`src/rtl/qc_ldpc_stream_encoder.sv`:
```
// qc_ldpc_stream_encoder
// Block-serial QC-LDPC encoder with a run-time loadable shift table.
// Info circulants pass straight through to a single-stage output register
// while one rotate-XOR accumulator per parity row collects the parity;
// after the last info block of a frame the accumulators are drained as
// parity circulants 0..P-1.
//
// state  | meaning
// IDLE   | waiting for the first info block of a frame (col = 0)
// ACCUM  | accepting info blocks 1..Kf-1
// DRAIN  | presenting parity circulants 0..P-1, input held off
module qc_ldpc_stream_encoder #(
  parameter int Z               = 54,
  parameter int NUM_INFO_BLKS   = 20,
  parameter int NUM_PARITY_BLKS = 4,
  parameter int SW              = $clog2(Z),
  localparam int RW  = (NUM_PARITY_BLKS > 1) ? $clog2(NUM_PARITY_BLKS) : 1,
  localparam int CWD = (NUM_INFO_BLKS > 1) ? $clog2(NUM_INFO_BLKS) : 1,
  localparam int NW  = $clog2(NUM_INFO_BLKS + 1)
) (
  input  logic           clk,
  input  logic           rst,
  input  logic           cfg_we,
  input  logic [RW-1:0]  cfg_row,
  input  logic [CWD-1:0] cfg_col,
  input  logic           cfg_en,
  input  logic [SW-1:0]  cfg_shift,
  output logic           cfg_err,
  input  logic [NW-1:0]  num_info,
  input  logic           in_valid,
  output logic           in_ready,
  input  logic [Z-1:0]   in_data,
  output logic           out_valid,
  input  logic           out_ready,
  output logic [Z-1:0]   out_data,
  output logic           out_last,
  output logic           out_is_parity,
  output logic           busy
);

  typedef enum logic [1:0] {
    S_IDLE  = 2'd0,
    S_ACCUM = 2'd1,
    S_DRAIN = 2'd2
  } state_t;

  state_t         state_q;
  logic [CWD-1:0] col_q;
  logic [NW-1:0]  kf_q;
  logic [RW-1:0]  prow_q;

  logic [Z-1:0]   acc_q [NUM_PARITY_BLKS];
  logic [Z-1:0]   acc_d [NUM_PARITY_BLKS];

  logic           tbl_en_q [NUM_PARITY_BLKS][NUM_INFO_BLKS];
  logic [SW-1:0]  tbl_sh_q [NUM_PARITY_BLKS][NUM_INFO_BLKS];

  logic [Z-1:0]   out_data_q;
  logic           out_valid_q;
  logic           out_last_q;
  logic           out_is_parity_q;
  logic           cfg_err_q;

  logic           out_free;
  logic           in_fire;
  logic           cfg_ok;
  logic           last_col;
  logic           last_row;
  logic [NW-1:0]  kf_eff;

  // Cyclic left rotation: bit i moves to bit (i+s) mod Z. The table only
  // ever holds s < Z, so taking the upper half of the doubled word is exact.
  function automatic logic [Z-1:0] rotl(input logic [Z-1:0] v, input logic [SW-1:0] s);
    logic [2*Z-1:0] w;
    w = {v, v} << s;
    return w[2*Z-1:Z];
  endfunction

  assign out_free = !out_valid_q || out_ready;
  assign in_ready = ((state_q == S_IDLE) || (state_q == S_ACCUM)) && out_free && !rst;
  assign in_fire  = in_valid && in_ready;
  assign last_col = (int'(col_q) + 1) == int'(kf_q);
  assign last_row = int'(prow_q) == (NUM_PARITY_BLKS - 1);

  // Table writes land only between frames and never alongside an accepted block,
  // so a frame always encodes with one consistent table.
  assign cfg_ok = (state_q == S_IDLE) && !in_fire
                  && (int'(cfg_row) < NUM_PARITY_BLKS)
                  && (int'(cfg_col) < NUM_INFO_BLKS)
                  && (int'(cfg_shift) < Z);

  // Frame length for the block being accepted in IDLE; 0 or oversize means full length.
  always_comb begin
    kf_eff = num_info;
    if (num_info == '0 || int'(num_info) > NUM_INFO_BLKS) begin
      kf_eff = NW'(NUM_INFO_BLKS);
    end
  end

  // Accumulator update for the current column, used only on an accepted block.
  always_comb begin
    for (int p = 0; p < NUM_PARITY_BLKS; p++) begin
      acc_d[p] = acc_q[p];
      if (tbl_en_q[p][col_q]) begin
        acc_d[p] = acc_q[p] ^ rotl(in_data, tbl_sh_q[p][col_q]);
      end
    end
  end

  // Frame FSM, shift table, accumulators and the registered output stage.
  always_ff @(posedge clk) begin
    if (rst) begin
      state_q         <= S_IDLE;
      col_q           <= '0;
      kf_q            <= '0;
      prow_q          <= '0;
      out_valid_q     <= 1'b0;
      out_data_q      <= '0;
      out_last_q      <= 1'b0;
      out_is_parity_q <= 1'b0;
      cfg_err_q       <= 1'b0;
      for (int p = 0; p < NUM_PARITY_BLKS; p++) begin
        acc_q[p] <= '0;
        for (int c = 0; c < NUM_INFO_BLKS; c++) begin
          tbl_en_q[p][c] <= 1'b0;
          tbl_sh_q[p][c] <= '0;
        end
      end
    end else begin
      cfg_err_q <= cfg_we && !cfg_ok;
      if (cfg_we && cfg_ok) begin
        tbl_en_q[cfg_row][cfg_col] <= cfg_en;
        tbl_sh_q[cfg_row][cfg_col] <= cfg_shift;
      end

      // Output slot drains by default; a load below takes precedence.
      if (out_free) begin
        out_valid_q <= 1'b0;
        out_last_q  <= 1'b0;
      end

      case (state_q)
        S_IDLE, S_ACCUM: begin
          if (in_fire) begin
            out_valid_q     <= 1'b1;
            out_data_q      <= in_data;
            out_last_q      <= 1'b0;
            out_is_parity_q <= 1'b0;
            for (int p = 0; p < NUM_PARITY_BLKS; p++) begin
              acc_q[p] <= acc_d[p];
            end
            if (state_q == S_IDLE) begin
              kf_q <= kf_eff;
              if (kf_eff == NW'(1)) begin
                state_q <= S_DRAIN;
              end else begin
                state_q <= S_ACCUM;
                col_q   <= CWD'(1);
              end
            end else if (last_col) begin
              state_q <= S_DRAIN;
              col_q   <= '0;
            end else begin
              col_q <= col_q + CWD'(1);
            end
          end
        end
        S_DRAIN: begin
          if (out_free) begin
            out_valid_q     <= 1'b1;
            out_data_q      <= acc_q[prow_q];
            out_is_parity_q <= 1'b1;
            out_last_q      <= last_row;
            if (last_row) begin
              state_q <= S_IDLE;
              prow_q  <= '0;
              for (int p = 0; p < NUM_PARITY_BLKS; p++) begin
                acc_q[p] <= '0;
              end
            end else begin
              prow_q <= prow_q + RW'(1);
            end
          end
        end
        default: state_q <= S_IDLE;
      endcase
    end
  end

  assign out_valid     = out_valid_q;
  assign out_data      = out_data_q;
  assign out_last      = out_last_q;
  assign out_is_parity = out_is_parity_q;
  assign cfg_err       = cfg_err_q;
  assign busy          = (state_q != S_IDLE);

endmodule

```
`config.mk`:
```
export PLATFORM = asap7
export DESIGN_NAME = qc_ldpc_stream_encoder
export DESIGN_NICKNAME = d
export VERILOG_FILES = /design/src/rtl/qc_ldpc_stream_encoder.sv
export SDC_FILE = /design/constraint.sdc
export NUM_CORES = 2
export LEC_CHECK = 0
export ABC_AREA = 1
export CAP_MARGIN = 20
export CORE_ASPECT_RATIO = 0.5
export CORE_MARGIN = 1
export CORE_UTILIZATION = 28
export CORNER = TC
export CTS_BUF_LIST = BUFx4_ASAP7_75t_R
export CTS_CLUSTER_SIZE = 30
export DETAILED_ROUTE_END_ITERATION = 6
export DONT_BUFFER_PORTS = 1
export GPL_TIMING_DRIVEN = 0
export PLACE_DENSITY_LB_ADDON = 0.05
export SLEW_MARGIN = 40
export SYNTH_ARGS = -nofsm -noshare
export SYNTH_HDL_FRONTEND = slang
export SYNTH_SLANG_ARGS = --single-unit
```
`constraint.sdc`:
```
# times in ps, capacitances in fF
create_clock -name clk -period 1100 [get_ports clk]
set_clock_uncertainty 15 [all_clocks]
set_input_delay 110 -clock clk [delete_from_list [all_inputs] [get_ports clk]]
set_output_delay 110 -clock clk [all_outputs]
set_load 2 [all_outputs]
```
# --- Word level (Yosys, flattened, before mapping) ---
# Memory sizes are Yosys's and may differ from the RTL's. A register that Yosys moved wholly into a read port is not among the register bits.
# Index checks and enable logic that the tools add are counted.
totals:
  latchBits: 0
  ram_bits: 776
  elab_cells: 166
  mem_bits_ro: 0
  memories: 3
  register_bits: 72
  output_inout_bits: 60
  in_bits: 78
op_classes:
  add_sub_neg: 3
  div: 0
  order_cmp: 6
  multipliers: 0
  shifts: 4
  n_reduce_logical: 28
  muxes: 89
  eq_ne: 10
  n_bitwise: 14
mem_list:
  columns: ["memory", "words", "word_bits", "read_ports", "rd_ports_with_merged_regs", "write_ports", "line_no", "rtl"]
  rows:
  - ["tbl_sh_q", 4, 120, 4, 0, 4, "56", "logic [SW-1:0] tbl_sh_q [NUM_PARITY_BLKS][NUM_INFO_BLKS];"]
  - ["acc_q", 4, 54, 5, 1, 4, "52", "logic [Z-1:0] acc_q [NUM_PARITY_BLKS];"]
  - ["tbl_en_q", 4, 20, 4, 0, 4, "55", "logic tbl_en_q [NUM_PARITY_BLKS][NUM_INFO_BLKS];"]
op_table:
  columns: ["op", "n"]
  rows:
  - ["$mux 54", 14]
  - ["$shl 108x6->108", 4]
  - ["$mux 120", 3]
  - ["$xor 54x54->54", 4]
  - ["$bmux 6 s5", 4]
  - ["$reduce_or 120->1", 1]
  - ["$pmux 54 s2", 1]
  - ["$mux 20", 3]
  - ["$mux 6", 9]
  - ["$demux 6 s5", 1]
  - ["$mux 1", 30]
  - ["$mux 2", 11]
  - ["$bmux 1 s5", 4]
  - ["$mux 5", 4]
  - ["$reduce_or 20->1", 1]
  - ["$ge 6x6->1 const B", 2]
  - ["$not 5->6", 2]
  - ["$logic_and 1x1->1", 9]
  - ["$reduce_and 3->1", 3]
  - ["$ne 2x2->1 const B", 4]
  - ["$or 1x1->1", 8]
  - ["$add 5x1->6 const B", 1]
  - ["$eq 6x5->1", 1]
  - ["$lt 6x1->1 const B", 1]
  - ["20 further kinds", 29]

# --- Longest topological paths before layout ---
logic_depth:
  word_depth: 15
  mapped_depth: 23
  ltp_nobuf: 18

# --- Worst setup path after synthesis ---
# No wires, ideal clock.
synth_timing:
  path_type: "input-to-reg"
  startpoint: "in rst"
  endpoint: "mem tbl_en_q[0][11] (netlist name)"
  setup_ps: 8.6
  t_arrival_ps: 498.3
  path_slack_ps: 578.2
  path_stages: 13
  required_ps: 1076.4
  n_path_buf: 2
  cell_sequence: "BUFx4f INVx2 AND3x1 BUFx3 AND2x2 INVx2 AND3x1 AND3x2 AND4x1 AND3x1 NAND2x2 NAND2x1 OAI22x1"
synth_lines:
  columns: ["element", "line_no", "rtl"]
  rows:
  - ["start, declared", "22", "input logic rst,"]
  - ["end, declared", "55", null]

==> impl_metrics.json <==
{
  "status": "finished clean",
  "min_period_ps": 749,
  "cts.path.max_buffers": 4,
  "synthAdderAreaFrac_pct": 0,
  "numCtsBuffers": 160,
  "syn_area_um2": 1090,
  "fin_crit_sh_pct": 68.1,
  "relSlewSlack_pct": 36.7,
  "slew_viol_final": 0,
  "grt_pass1_vias": 76300,
  "grt_max_degree": 13,
  "wl_per_cell_um": 6.10,
  "grt_pass1_wl_um": 72700,
  "boundaryPins": 138,
  "setup_viol": 0,
  "critPathMaxStageDelay_ps": 70,
  "worstSkewPairLatency_ps": 162,
  "final_core_util_pct": 29.3,
  "power.leakage_nw": 949,
  "async_flop_share_pct": 0,
  "arrival_ps": 867,
  "synth_xor_area_share_pct": 0.0881,
  "dieWidth_um": 90.3,
  "reg2reg_slack_ps": 351,
  "cp_num_buf_inv": 7,
  "cap_violations": 0,
  "synth_seq_cells": 850,
  "vias": 94700,
  "synthesis.nets": 8682,
  "final_common_cell": "OAI21x1",
  "cts_setup_buffers": 0,
  "place.gp.congestion": 0.637,
  "critical_path_class": "reg2reg",
  "drc_errors": 0,
  "start_util_pct": 28.1,
  "firstDrtPassIters": 5,
  "diodes": 0,
  "route.m3.wl_um": 26700,
  "stdcell_count": 9466,
  "fin_ws_ps": 351,
  "ant_nets": 0,
  "required_ps": 1218,
  "synthCells": 8604,
  "port_buffers": 0,
  "num_rows": 163,
  "dp_hpwl_um": 44200,
  "dieArea_um2": 4170,
  "nets": 8889,
  "drtIter0Drc": 1272,
  "ys_seq_area_share_pct": 22.7,
  "wl_m2_um": 23500,
  "coreArea_um2": 3890,
  "path_cells": "BUFx6f, NOR2x2, BUFx2, BUFx2, BUFx2, AO221x1, AO22x1, OAI21x1, OAI21x1, AOI21x1, BUFx4f, INVx3, BUFx6f, OAI21x1, AND2x2, NOR2x1",
  "dp_cells": 9182,
  "synth_comb_area_leader": "compound AO/OA/AOI/OAI gates",
  "ys_warn_count": 1,
  "vias_per_cell": 10.0,
  "rsz0062_at_grt": "false",
  "drive_gt1_share_pct": 19.9,
  "synthSimpleGateAreaFrac_pct": 18.7,
  "die_y_um": 46.2,
  "path_max_fanout": 10,
  "min_path_type": "in2reg",
  "power.density_nw_per_um2": 2700,
  "max_freq_mhz": 1330,
  "final_hold_viol_count": 0,
  "slowest_stage": "BUFx2",
  "dp_slack_ps": 359,
  "ir_worst_vdd_uv": 822,
  "ys.flop_type": "DFFHQNx1",
  "grt-ovfl-total": 0,
  "tritoncts": "done",
  "endpoint_kind": "flip-flop",
  "wl_m4_um": 5810,
  "clockRootBuffer": "BUFx4",
  "cp_top_family": "buffers and inverters",
  "cts_sinks": 850,
  "grtUsageTotal_pct": 16.0,
  "wirelength_um": 57800,
  "htreeDepth": 4,
  "area_growth_pct": 4.16,
  "synth_compound_gate_area_share_pct": 50.4,
  "syn_area_per_cell_um2": 0.127,
  "path_clk_slew_ps": 17,
  "critPathLaunchType": "flip-flop",
  "worst_slew_pin_slew_ps": 203,
  "layout_common_cells": "OAI21x1 (1720), AOI21x1 (1570), DFFHQNx1 (850)",
  "setup_tns_ps": 0,
  "ys_types": 42
}
[power breakdown]
part | internal [mW] | leakage (nW) | switching, mW
registers | 0.989 | 188 | 0.0519
clock network | 0.365 | 27.8 | 0.376
logic | 0.401 | 733 | 0.884
total | 1.75 | 949 | 1.31
[cells in the mapped netlist, drive strengths merged (53+ instances only)]
cell type	count	area (µm²)
AO21	456	39.9
DFFHQN	850	248
OAI21	1720	201
NAND2	600	57.6
AND2	271	23.8
NAND3	331	53.1
BUF	802	71.8
AOI21	1570	183
NOR3	96	15.4
AOI211	53	9.27
OAI22	585	85.3
INV	362	16.3
AND3	157	13.8
OA21	192	19.6
NOR2	421	37.4
[cells by family after synthesis]
kind of cell,after synthesis
xor+xnor,6
compound gates,4668
flops,850
simple gates,1916
buf+inv,1164
[timing repair]
action | 4_1_cts | 5_1_grt
setup endpoints to repair | 0 | 0
resized for setup | 0 | 0
hold buffers | 38 | 0
hold endpoints to repair | 71 | 0
[sequential cells by signal, summed over array words and instances, names as in the netlist, 2 cells and up, named ones only]
name      flops
kf_q          5
col_q         5
acc_q       216
state_q       2
out_data     54
tbl_en_q     80
prow_q        2
tbl_sh_q    480
[layer usage]
metal	GRT usage (%)	vias to the layer above	part of all wire, %
M5	2.91	16	2.9
M2	37.0	57200	41
M1	-	31200	-
M4	6.83	754	10
M6	0.0892	2	0.064
M7	0.0266	-	0.019
M3	31.3	5519	46
[area by class of cell]
| cell class | instances | area, µm² |
|---|---|---|
| multi-input combinational | 6590 | 756 |
| buffer | 802 | 71.8 |
| inverter | 362 | 16.9 |
| clock inverter | 20 | 1.21 |
| timing repair buffer | 45 | 4.05 |
| sequential | 850 | 248 |
| clock buffer | 224 | 22.9 |
| tap | 573 | 16.7 |
| fill | 18600 | 2750 |
[worst register-to-register path, stage by stage, from the launching register on]
cell and delay [ps]:
DFFHQNx1 69, BUFx6f 35, NOR2x2 45, BUFx2 80, BUFx2 81, BUFx2 68, AO221x1 36, AO22x1 33
OAI21x1 19, OAI21x1 14, AOI21x1 34, BUFx4f 47, INVx3 39, BUFx6f 38, OAI21x1 34, AND2x2 31
NOR2x1 11
[stage by stage]
step	power, mW	instance area, µm²	hold slack, ps
6_report	3.07	1140	25.5
5_1_grt	3.15	1140	7.65
4_1_cts	3.06	1140	0.318
3_5_place_dp	2.34	1110	35.2
3_3_place_gp	2.34	1110	34.8
2_1_floorplan	2.05	1090	33.7
[path summary, 6_finish.rpt]
| path | start | cells past startpoint | to |
|---|---|---|---|
| worst max-delay path | col_q[1]$_SDFFE_PP0P_ | 16 | acc_q[0][17]$_SDFFE_PP0P_ |
| worst min-delay path | in_valid | 5 | col_q[0]$_SDFFE_PP0P_ |
| worst max register to register | col_q[1]$_SDFFE_PP0P_ | 16 | acc_q[0][17]$_SDFFE_PP0P_ |
| worst min register to register | tbl_sh_q[1][90]$_SDFFCE_PN0P_ | 1 | tbl_sh_q[1][90]$_SDFFCE_PN0P_ |
No activity file was read; power rests on OpenSTA's default activity.
